File: config.mk
export PLATFORM = ihp-sg13g2
export DESIGN_NAME = dip_debouncer
export DESIGN_NICKNAME = d
export VERILOG_FILES = /design/src/rtl/dip_debouncer.sv
export SDC_FILE = /design/constraint.sdc
export NUM_CORES = 1
export LEC_CHECK = 0
export BUFFER_PORTS_ARGS = -buffer_cell sg13g2_buf_4
export CORE_AREA = 20 20 83 86
export DETAILED_ROUTE_END_ITERATION = 8
export DIE_AREA = 0 0 103 106
export HOLD_SLACK_MARGIN = 0.15
export PLACE_DENSITY = 0.48
export SLEW_MARGIN = 15
export SYNTH_ARGS = -nofsm -noshare
export SYNTH_HDL_FRONTEND = slang
export SYNTH_SLANG_ARGS = --single-unit
export TNS_END_PERCENT = 100
File: constraint.sdc
create_clock -name CLK -period 0.8 [get_ports CLK]
set_clock_uncertainty 0.05 [all_clocks]
set_input_delay 0.16 -clock CLK [delete_from_list [all_inputs] [get_ports CLK]]
set_output_delay 0.16 -clock CLK [all_outputs]
set_load 0.02 [all_outputs]
File: src/rtl/dip_debouncer.sv
// dip_debouncer: synchronizes, debounces and edge-detects the board DIP
// switches. Each channel needs DEBOUNCE_CYCLES consecutive disagreeing
// samples before its clean level flips.
// Optional feature macro: DIP_DEBOUNCER_EVENT_EN builds the change-event
// latch with its valid/ack handshake. Without it, EVT_* outputs are tied low.
module dip_debouncer #(
  parameter int unsigned N_DIP           = 2,
  parameter int unsigned DEBOUNCE_CYCLES = 4
) (
  input  logic             CLK,
  input  logic             RST_N,
  input  logic [N_DIP-1:0] DIP,
  output logic [N_DIP-1:0] DIP_CLEAN,
  output logic [N_DIP-1:0] DIP_RISE,
  output logic [N_DIP-1:0] DIP_FALL,
  output logic             EVT_VALID,
  output logic [N_DIP-1:0] EVT_DATA,
  output logic             EVT_OVF,
  input  logic             EVT_ACK
);

  localparam int unsigned CW = $clog2(DEBOUNCE_CYCLES);
  localparam logic [CW-1:0] CNT_LAST = CW'(DEBOUNCE_CYCLES - 1);

  logic [N_DIP-1:0] s1;
  logic [N_DIP-1:0] s2;
  logic [N_DIP-1:0] upd;
  logic [N_DIP-1:0] clean_nxt;
  logic [CW-1:0]    cnt [N_DIP];

  // Two-flop synchronizer for the asynchronous switch pins.
  always_ff @(posedge CLK or negedge RST_N) begin
    if (!RST_N) begin
      s1 <= '0;
      s2 <= '0;
    end else begin
      s1 <= DIP;
      s2 <= s1;
    end
  end

  // A channel flips when it still disagrees on the last counted cycle.
  always_comb begin
    upd = '0;
    for (int unsigned i = 0; i < N_DIP; i++) begin
      upd[i] = (s2[i] != DIP_CLEAN[i]) && (cnt[i] == CNT_LAST);
    end
    clean_nxt = DIP_CLEAN ^ upd;
  end

  // Per-channel stability counters; any agreement or an accepted flip restarts.
  always_ff @(posedge CLK or negedge RST_N) begin
    if (!RST_N) begin
      for (int unsigned i = 0; i < N_DIP; i++) begin
        cnt[i] <= '0;
      end
    end else begin
      for (int unsigned i = 0; i < N_DIP; i++) begin
        if ((s2[i] == DIP_CLEAN[i]) || upd[i]) begin
          cnt[i] <= '0;
        end else begin
          cnt[i] <= cnt[i] + 1'b1;
        end
      end
    end
  end

  // Clean levels and registered one-cycle edge pulses.
  always_ff @(posedge CLK or negedge RST_N) begin
    if (!RST_N) begin
      DIP_CLEAN <= '0;
      DIP_RISE  <= '0;
      DIP_FALL  <= '0;
    end else begin
      DIP_CLEAN <= clean_nxt;
      DIP_RISE  <= upd & s2;
      DIP_FALL  <= upd & ~s2;
    end
  end

`ifdef DIP_DEBOUNCER_EVENT_EN
  logic chg;

  assign chg = |upd;

  // Event latch: the change is taken from the same-edge update vector so the
  // event lands together with DIP_CLEAN rather than one cycle behind it.
  always_ff @(posedge CLK or negedge RST_N) begin
    if (!RST_N) begin
      EVT_VALID <= 1'b0;
      EVT_DATA  <= '0;
      EVT_OVF   <= 1'b0;
    end else if (chg) begin
      EVT_VALID <= 1'b1;
      EVT_DATA  <= clean_nxt;
      if (EVT_VALID) begin
        EVT_OVF <= ~EVT_ACK;
      end
    end else if (EVT_VALID && EVT_ACK) begin
      EVT_VALID <= 1'b0;
      EVT_OVF   <= 1'b0;
    end
  end
`else
  logic unused_ack;

  assign unused_ack = EVT_ACK;
  assign EVT_VALID  = 1'b0;
  assign EVT_DATA   = '0;
  assign EVT_OVF    = 1'b0;
`endif

endmodule

After elaboration in Yosys (flattened, before gate mapping)
Index checks and enable logic that the tools add are counted.
Cells by class
  bitwise logic cells: 4
  add/subtract/negate cells: 2
  multiplexer cells: 2
  reduce and logical (&&, ||, !) cells: 4
  eq/ne operators: 6
Operators with widths (count)
  $add A2 B1 Y2 const B: 2
  $and A2 B2 Y2: 2
  $eq A2 B2 Y1 const B: 2
  $mux W2: 2
  $eq A1 B1 Y1: 2
  $logic_and A1 B1 Y1: 2
  $logic_or A1 B1 Y1: 2
  $ne A1 B1 Y1: 2
  $not A2 Y2: 1
  $xor A2 B2 Y2: 1
Word-level totals
  register bits after elaboration: 14
  word-level logic and storage cells: 25
  output and inout bits: 10
  input bits: 5

Logic depth before layout (Yosys ltp)
Gate-level depths: netlist of run 1.
  depth after elaboration: 4
  gate-level depth with buffers: 2
  depth with buffers taken out: 2

Worst setup path after synthesis of run 1
OpenSTA, ideal clock, no wires.
  path type: reg-to-reg
  start: reg DIP_CLEAN[1]
  end: reg cnt[1] (netlist name)
  path buffers: 0
  setup slack: 201 ps
  period minus slack after synthesis: 599 ps
  cell stages (with the launch flop): 3
  setup time: 121 ps
  data required time: 629 ps
  arrival time: 427 ps
  cells stage by stage: dfrbpq_1 xnor2_1 nor2_1
On the way
  longest elaborated chain between the ends: 4
  elaborated cells on any way between the ends: 5
  those cells by class: eq/ne: 2; mux: 1; reduce/logical: 2
RTL lines
  from (decl): line 13  | output logic [N_DIP-1:0] DIP_CLEAN,
  from (signal assigned): line 75  | DIP_CLEAN <= clean_nxt;
  $ne A1 B1 Y1: line 46  | upd[i] = (s2[i] != DIP_CLEAN[i]) && (cnt[i] == CNT_LAST);
  $logic_and A1 B1 Y1: line 46
  $logic_or A1 B1 Y1 (*): line 59  | if ((s2[i] == DIP_CLEAN[i]) || upd[i]) begin
  $mux W2 (*): line 59
  to (signal, indexed assignment): line 62  | cnt[i] <= cnt[i] + 1'b1;
  to (decl): line 29  | logic [CW-1:0] cnt [N_DIP];
Every way passes the cells marked *; elsewhere a longest branch is shown, timed or not.

==> flow_summary.toml, run 1 <==
[clock_network]
clk_latency_ns = 0.17
clockBufferDepth = 2
htreeDepth = 1
root_buffer = "buf_2"
clock_sinks = 14
clk_pin_slew_ns = 0.07
cts_buffers = 3
cts_tree = "done"
postCtsSetupRepairBufs = 0

[timing]
drv_fanout = 0
finalHoldViolations = 0
maxSlewHeadroom_pct = 95.7
finalSetupViolCount = 0
worstMarginPinSlew_ns = 0.108
slew_viol_final = 0
max_freq_mhz = 1300
rsz0062_at_grt = "no"
min_period_ns = 0.769
setup_slack_ns = 0.0311
fin_crit_sh_pct = 96.1
fin_setup_tns_ns = 0

[critical_path]
required_ns = 0.79
rr_startpoint = "cnt[2]$_DFF_PN0_"
rrSetupSlack_ns = 0.20
reg2regPathDepth = 2
critPathLaunchType = "input port"
cp_max_fo = 8
cp_data_arrival_time_ns = 0.76
end_kind = "async pin"
crit_type = "in -> async"
reg2reg_to = "DIP_CLEAN[0]$_DFF_PN0_"

[die]
start_util_pct = 24.5
fp-row-count = 16
dieWidth_um = 103
core_area_sq_um = 3770
die_h_um = 106
num_tap_cells = 0
die_area_sq_um = 10900
ios = 15

[global_routing]
grt_overflow_total = 0
antenna_found_initial = 0
grt_max_degree = 9
grt_usage_pct = 1.67
grt_pass1_wl_um = 1890
grt_pass1_vias = 306

[worst_hold_path]
hold_depth = 0
hp-start = "s1[1]$_DFF_PN0_"
min_path_type = "reg -> reg"
hold_path_end = "s2[1]$_DFF_PN0_"

[layout]
final_layout_size_suffix_gt1_share_pct = 31.5
diodes = 0
syn2layout_area_growth_pct = 23.5
mostFrequentLayoutCell = "dfrbpq_1"
layout.cells.non_filler = 54
nets = 61
final_cell_mix = "dfrbpq_1, buf_4"

[place]
gp_congestion = 0.490
io_buffers = 9
post-place-ws_ns = 0.213
place_hpwl_um = 880
dp_cells = 48

[synthesis]
netlist_area_sq_um = 925
synth_top_area_share_pct = 74.1
synth_cell_types = 9
synthTopCellsByArea = "dfrbpq_1, xnor2_1, mux2_1"
synth_cells = 39
synth_largest_area_cell = "dfrbpq_1"
yosys_warnings = 1
ys_ff_latch = 14
yosysSeqAreaShare_pct = 74.1
avgSynthCellArea_sq_um = 23.7

[route]
dr.pass1.iters = 2
drtIter0Drc = 4
route.metal3.wl_um = 621
metal4WireLength_um = 0
wl_um = 1120
via_per_inst = 4.93
wl_per_cell_um = 20.8
wl_metal2_um = 499
vias = 266
drc = 0
antenna_left = 0

[pwr]
combPwrFrac_pct = 17.4
p_leak_uw = 0.172
vdd_drop_max_uv = 5620
pwr-share-clk_pct = 11.3
switching_share_pct = 19.5
net-switching-power_uw = 340
seq_power_share_pct = 71.4
pwr_density_cell_nw_per_um2 = 1520
internal-power_uw = 1400

[run]
max-cap-violations = 0

[outcome]
status = "completed"
==> area by class of cell <==
cell class	instances	area (sq um)
sequential	14	689
timing repair buffer	13	194
multi-input combinational	16	181
tie	4	29.0
clock buffer	3	27.2
fill	240	2630
inverter	4	21.8
==> synthesized netlist by cell type (all sizes together) <==
cell type	count
dfrbpq	14
buf	4
inv	4
nor2	4
nor3	4
xnor2	4
mux2	2
nand2	2
tielo	1
==> per-layer routing <==
metal | GRT usage [%] | vias up | part of all wire [%]
Metal5 | 0 | - | 0
Metal4 | 0 | 0 | 0
Metal3 | 3.09 | 0 | 55
Metal2 | 3.63 | 112 | 45
Metal1 | - | 154 | -
==> worst max path at each step <==
stage / start / cells after the start / slack, ns / to
final: RST_N / 3 / 0.03 / cnt[3]$_DFF_PN0_
after detailed placement: RST_N / 2 / 0.21 / cnt[3]$_DFF_PN0_
after global routing: RST_N / 3 / 0.03 / cnt[0]$_DFF_PN0_
after floorplan: DIP_CLEAN[1]$_DFF_PN0_ / 2 / 0.20 / cnt[1]$_DFF_PN0_
after global placement: RST_N / 2 / 0.21 / DIP_CLEAN[0]$_DFF_PN0_
after CTS: DIP_CLEAN[1]$_DFF_PN0_ / 1 / 0.02 / DIP_CLEAN[1]
==> repair_timing <==
item | CTS | global route
hold endpoints to repair | 8 | 0
resized for setup | 0 | 2
hold buffers | 3 | 0
endpoints found under the setup margin | 0 | 2
==> worst max-delay path, stage by stage <==
cell	delay (ns)
dlygate4sd3_1	0.35
buf_4	0.12
buf_4	0.13
==> sequential cells by signal (all words and copies together) (netlist names) <==
name and count:
DIP_CLEAN 2, DIP_FALL 2, DIP_RISE 2, cnt 4, s1 2, s2 2
==> cell families (layout without fill, tap and decap cells) <==
logic type	count (synthesis)	after routing	synth area share, %
other	1	4	0.784
flip-flops	14	14	74.1
AND/OR/NAND/NOR	10	10	9.41
XOR/XNOR	4	4	6.27
multiplexers	2	2	3.92
buffers and inverters	8	20	5.49
==> power by group through the flow <==
stage | Combinational, uW | Sequential, uW | Clock (uW)
after CTS | 309 | 1230 | 214
after global placement | 293 | 1250 | 0
after detailed placement | 298 | 1250 | 0
after floorplan | 150 | 1270 | 0
after global routing | 336 | 1250 | 236
final | 302 | 1240 | 196
==> stage by stage <==
| stage | power (uW) | util (%) | hold slack [ns] | area (sq um) |
|---|---|---|---|---|
| 4_1_cts | 1760 | 30.2 | 0.156 | 1140 |
| 3_5_place_dp | 1550 | 28.2 | 0.135 | 1060 |
| 3_3_place_gp | 1540 | 28.2 | 0.136 | 1060 |
| 2_1_floorplan | 1420 | - | 0.134 | 947 |
| 5_1_grt | 1830 | 30.3 | 0.160 | 1140 |
| 6_report | 1740 | 30.3 | 0.153 | 1140 |
Note: power is estimated with default switching activity, not from simulation.
==> run 2: changes to the inputs <==
==> constraint.sdc (replaced) <==
create_clock -name CLK -period 1 [get_ports CLK]
set_clock_uncertainty 0.05 [all_clocks]
set_input_delay 0.2 -clock CLK [delete_from_list [all_inputs] [get_ports CLK]]
set_output_delay 0.2 -clock CLK [all_outputs]
set_load 0.02 [all_outputs]
==> run 2 against run 1 <==
Compared with the run above: routed wire length up 2.3%; highest routed layer unchanged; first-iteration DRC count unchanged; global-route usage up 0.058 points; register-to-register slack better by 0.20 ns; combinational power down 22%; utilization down 0.67 points; hold slack better by 0.00071 ns; die area unchanged; critical endpoint is now DIP_CLEAN[1]; sequential power down 20%.
==> flow_summary.toml, run 2 (synthesized netlist as in run 1, its figures left out) <==
[run]
max-cap-violations = 0

[route]
via_per_inst = 4.81
drc = 0
dr.pass1.iters = 2
antenna_left = 0
drtIter0Drc = 4
wl_per_cell_um = 21.6
vias = 255
wl_um = 1150

[global_routing]
grt_max_degree = 9
grt_pass1_vias = 311
grt_overflow_total = 0
antenna_found_initial = 0
grt_pass1_wl_um = 1890
grt_usage_pct = 1.72

[timing]
worstMarginPinSlew_ns = 0.110
slew_viol_final = 0
rsz0062_at_grt = "no"
max_freq_mhz = 1260
fin_setup_tns_ns = 0
finalHoldViolations = 0
drv_fanout = 0
finalSetupViolCount = 0
maxSlewHeadroom_pct = 95.6
min_period_ns = 0.794
fin_crit_sh_pct = 79.4

[clock_network]
root_buffer = "buf_2"
clockBufferDepth = 2
clock_sinks = 14
clk_latency_ns = 0.17
cts_resized = 0
clk_pin_slew_ns = 0.07
cts_buffers = 3
cts_tree = "done"
htreeDepth = 1
postCtsSetupRepairBufs = 0

[die]
core_area_sq_um = 3770
die_h_um = 106
dieWidth_um = 103
fp-row-count = 16
die_area_sq_um = 10900
start_util_pct = 24.5
ios = 15
num_tap_cells = 0

[pwr]
p_leak_uw = 0.172
internal-power_uw = 1110
pwr_density_cell_nw_per_um2 = 1230
vdd_drop_max_uv = 4760
net-switching-power_uw = 271
seq_power_share_pct = 71.5
combPwrFrac_pct = 17.1
pwr-share-clk_pct = 11.4
switching_share_pct = 19.6

[place]
dp_cells = 48
place_hpwl_um = 903
gp_congestion = 0.489
placed_area_sq_um = 1060
io_buffers = 9

[critical_path]
cpPeakStageDelay_ns = 0.25
end_kind = "output pin"
cp.buffers_inverters = 1
critPathLaunchType = "flop"
required_ns = 0.75
path_cells = "buf_4"
critical-path-top-delay-family = "flip-flops"
cpMaxStageDelayCell = "dfrbpq_1"
cp_data_arrival_time_ns = 0.54
cp_max_fo = 5
crit_type = "reg -> out"

[layout]
nets = 60
largest_reg_flops = 4
design_area_sq_um = 1120
fillCellCount = 249
layout.cells.non_filler = 53
syn2layout_area_growth_pct = 20.8
largest_register = "cnt"
final_layout_size_suffix_gt1_share_pct = 28.3
final_cell_mix = "dfrbpq_1, buf_4"
mostFrequentLayoutCell = "dfrbpq_1"
diodes = 0

[worst_hold_path]
min_path_type = "reg -> reg"

[outcome]
status = "completed"
run 2: changes by cell type in the layout (fill, tap and decap cells not counted):
cell           previous run  this run
dfrbpq_1                 12        14
dfrbpq_2                  2         0
buf_2                     3         4
buf_4                    10         9
dlygate4sd3_1             3         2
run 2: worst paths after layout:
check	from	slack (ns)	endpoint	depth (start not counted)
max in group asynchronous	RST_N	0.53	DIP_RISE[0]$_DFF_PN0_	2
min	s1[1]$_DFF_PN0_	0.15	s2[1]$_DFF_PN0_	0
max	DIP_CLEAN[1]$_DFF_PN0_	0.21	DIP_CLEAN[1]	1
max reg2reg	cnt[0]$_DFF_PN0_	0.40	DIP_CLEAN[1]$_DFF_PN0_	2
min reg2reg	s1[1]$_DFF_PN0_	0.15	s2[1]$_DFF_PN0_	0
min in group asynchronous	RST_N	0.19	s2[1]$_DFF_PN0_	1
run 2: stage by stage:
step                hold WS, ns  utilization [%]  worst slack [ns]  power (uW)
CTS                       0.156             29.6             0.186        1400
detailed placement        0.136             28.0             0.336        1240
global placement          0.136             28.0             0.342        1230
global route              0.159             29.6             0.153        1450
finish                    0.154             29.6             0.206        1380
floorplan                 0.134                -             0.401        1140
run 2: power by group through the flow:
| stage | clock [uW] | combinational, uW | sequential (uW) |
|---|---|---|---|
| after floorplan | 0 | 120 | 1020 |
| after global placement | 0 | 233 | 999 |
| after detailed placement | 0 | 236 | 1000 |
| after CTS | 166 | 243 | 988 |
| after global routing | 181 | 266 | 999 |
| final | 157 | 236 | 986 |
run 2: what timing repair did:
action                     CTS  global route
hold buffers                 2             0
setup endpoints to repair    0             0
hold endpoints to repair     2             0
run 2: final cells by class:
class,count,area [sq um],share of cell area (%)
clock buffer,3,27.2,2.44
inverter,4,21.8,1.95
multi-input combinational,16,181,16.2
sequential,14,686,61.4
tie,4,29.0,2.60
timing repair buffer,12,172,15.4
run 2: metal layers:
layer	wire, um	share of wire, %	track usage, %
Metal5	0	0	0
Metal4	0	0	0
Metal3	606	53	3.55
Metal2	541	47	3.26
==> run 3: changes to the inputs <==
--- a/config.mk
+++ b/config.mk
@@ -5,6 +5,7 @@
 export SDC_FILE = /design/constraint.sdc
 export NUM_CORES = 1
 export LEC_CHECK = 0
+export ABC_AREA = 1
 export BUFFER_PORTS_ARGS = -buffer_cell sg13g2_buf_4
 export CORE_AREA = 20 20 83 86
 export DETAILED_ROUTE_END_ITERATION = 8
==> constraint.sdc (replaced) <==
create_clock -name CLK -period 0.8 [get_ports CLK]
set_clock_uncertainty 0.05 [all_clocks]
set_input_delay 0.16 -clock CLK [delete_from_list [all_inputs] [get_ports CLK]]
set_output_delay 0.16 -clock CLK [all_outputs]
set_load 0.02 [all_outputs]
==> run 3 against run 2 <==
Compared with the run above: setup slack worse by 0.18 ns; cell area grew 3.2%; synthesized cell count is 10% higher; utilization up 0.96 points; largest power group unchanged; clock power grew 24%; hold slack got worse by 0.00052 ns; routed wire length is 3.1% lower; combinational power grew 13%; largest cell class unchanged; final cell count rose by 11%; area after synthesis increased by 1.2%; sequential share of layout area fell by 1.8 points.
==> flow_summary.toml, run 3 <==
[synthesis]
yosysSeqAreaShare_pct = 73.3
avgSynthCellArea_sq_um = 21.8
synthTopCellsByArea = "dfrbpq_1, xnor2_1, nor3_1"
synth_cells = 43
ys.flop_type = "dfrbpq_1"
synth.most_common_cell = "dfrbpq_1"
netlist_area_sq_um = 936
yosys_warnings = 1
synth_top_area_share_pct = 73.3
synth_cell_types = 10
ys_ff_latch = 14
synth_largest_area_cell = "dfrbpq_1"

[place]
gp_congestion = 0.505
io_buffers = 9
place_hpwl_um = 877
placed_area_sq_um = 1080

[die]
start_util_pct = 24.8
fp-row-count = 16
die_h_um = 106
dieWidth_um = 103
core_area_sq_um = 3770
num_tap_cells = 0
ios = 15
die_area_sq_um = 10900

[critical_path]
required_ns = 0.78
end_kind = "async pin"
crit_type = "in -> async"
rr_startpoint = "DIP_CLEAN[0]$_DFF_PN0_"
reg2regPathDepth = 2
critPathLaunchType = "input port"
crit_path_start = "RST_N"
reg2reg_to = "cnt[2]$_DFF_PN0_"
path_cells = "dlygate4sd3_1 > buf_4 > buf_1"
cpMaxStageDelayCell = "dlygate4sd3_1"
cp_data_arrival_time_ns = 0.75
crit_path_end = "cnt[0]$_DFF_PN0_"
cpPeakStageDelay_ns = 0.35
rrSetupSlack_ns = 0.22
cp_max_fo = 6

[route]
drtIter0Drc = 8
dr.pass1.iters = 3
wl_per_cell_um = 18.8
drc = 0
vias = 263
via_per_inst = 4.46
wl_um = 1110
antenna_left = 0

[global_routing]
use_metal3_pct = 3.32
grt_usage_pct = 1.71
grt_use_metal2_pct = 3.54
grt-busiest-layer = "Metal2"
grt_pass1_vias = 301
grt_overflow_total = 0
grt_pass1_wl_um = 1860
grt_max_degree = 8
antenna_found_initial = 0
metal4_usage_pct = 0

[timing]
worstMarginPinSlew_ns = 0.103
fin_crit_sh_pct = 96.3
fin_setup_tns_ns = 0
finalSetupViolCount = 0
min_period_ns = 0.770
max_freq_mhz = 1300
maxSlewHeadroom_pct = 95.9
rsz0062_at_grt = "no"
drv_fanout = 0
slew_viol_final = 0
finalHoldViolations = 0

[clock_network]
root_buffer = "buf_2"
cts_tree = "done"
clockBufferDepth = 2
clk_latency_ns = 0.16
clock_sinks = 14
htreeDepth = 1
clk_pin_slew_ns = 0.07
cts_buffers = 3

[pwr]
p_leak_uw = 0.170
pwr_density_cell_nw_per_um2 = 1470
vdd_drop_max_uv = 4470
power.total_uw = 1690

[layout]
largest_reg_flops = 4
fillCellCount = 250
regArea_sq_um = 688
final_cell_mix = "dfrbpq_1, buf_4"
syn2layout_area_growth_pct = 23.3
largest_register = "cnt"
mostFrequentLayoutCell = "dfrbpq_1"
multi_input_area_sq_um = 192
design_area_sq_um = 1150
diodes = 0
final_layout_size_suffix_gt1_share_pct = 27.1
nets = 66

[run]
max-cap-violations = 0

[worst_hold_path]
min_path_type = "reg -> reg"

[outcome]
status = "completed"
## run 3: changes by cell type after synthesis, sizes merged
cell,delta
mux2,-2
nand2,+4
nand3,+2
## run 3: routing by layer
metal / vias up / wire, um / share of wire [%]
Metal5: - / 0 / 0
Metal4: 0 / 0 / 0
Metal3: 0 / 571 / 51
Metal2: 95 / 539 / 49
Metal1: 168 / - / -
## run 3: kinds of logic (layout without fill, tap and decap cells)
family,after synthesis,in the layout,share of synthesized area [%]
XOR/XNOR,4,4,6.20
buffers and inverters,8,21,5.43
AND/OR/NAND/NOR,16,16,14.3
flip-flops,14,14,73.3
other,1,4,0.775
## run 3: how the worst min path moves through the flow
| stage | end | cells after the start | from |
|---|---|---|---|
| 6_report | s2[1]$_DFF_PN0_ | 0 | s1[1]$_DFF_PN0_ |
| 5_1_grt | s2[0]$_DFF_PN0_ | 0 | s1[0]$_DFF_PN0_ |
| 4_1_cts | s2[1]$_DFF_PN0_ | 0 | s1[1]$_DFF_PN0_ |
| 3_5_place_dp | s2[1]$_DFF_PN0_ | 0 | s1[1]$_DFF_PN0_ |
| 3_3_place_gp | s2[0]$_DFF_PN0_ | 0 | s1[0]$_DFF_PN0_ |
| 2_1_floorplan | s2[0]$_DFF_PN0_ | 0 | s1[0]$_DFF_PN0_ |
## run 3: cell type report
cell class                      instances  share of cell area (%)
Timing Repair Buffer                   14                    17.0
Clock buffer                            3                    2.36
Inverter                                4                    1.89
Tie cell                                4                    2.52
Sequential cell                        14                    59.6
Multi-Input combinational cell         20                    16.7
## run 3: power by group
part           switching (uW)  internal [uW]
clock network             118           75.2
registers                95.6           1140
logic                     124            142
## run 3: worst max-delay path, delay by kind of cell
family / cells / cell delay, ns
buf+inv: 3 / 0.59
## run 3: timing repair
item,CTS,global route
setup buffers,0,0
setup endpoints to repair,0,1
endpoints found under the hold margin,6,0
resized for setup,0,1
hold buffers,3,0
## run 3: stage by stage
step	std cells	hold WS [ns]	utilization (%)	worst slack, ns
global placement	53	0.135	28.5	0.218
global route	59	0.159	30.6	0.00550
CTS	59	0.156	30.5	0.0276
detailed placement	53	0.136	28.5	0.216
floorplan	46	0.134	-	0.200
finish	59	0.153	30.6	0.0299
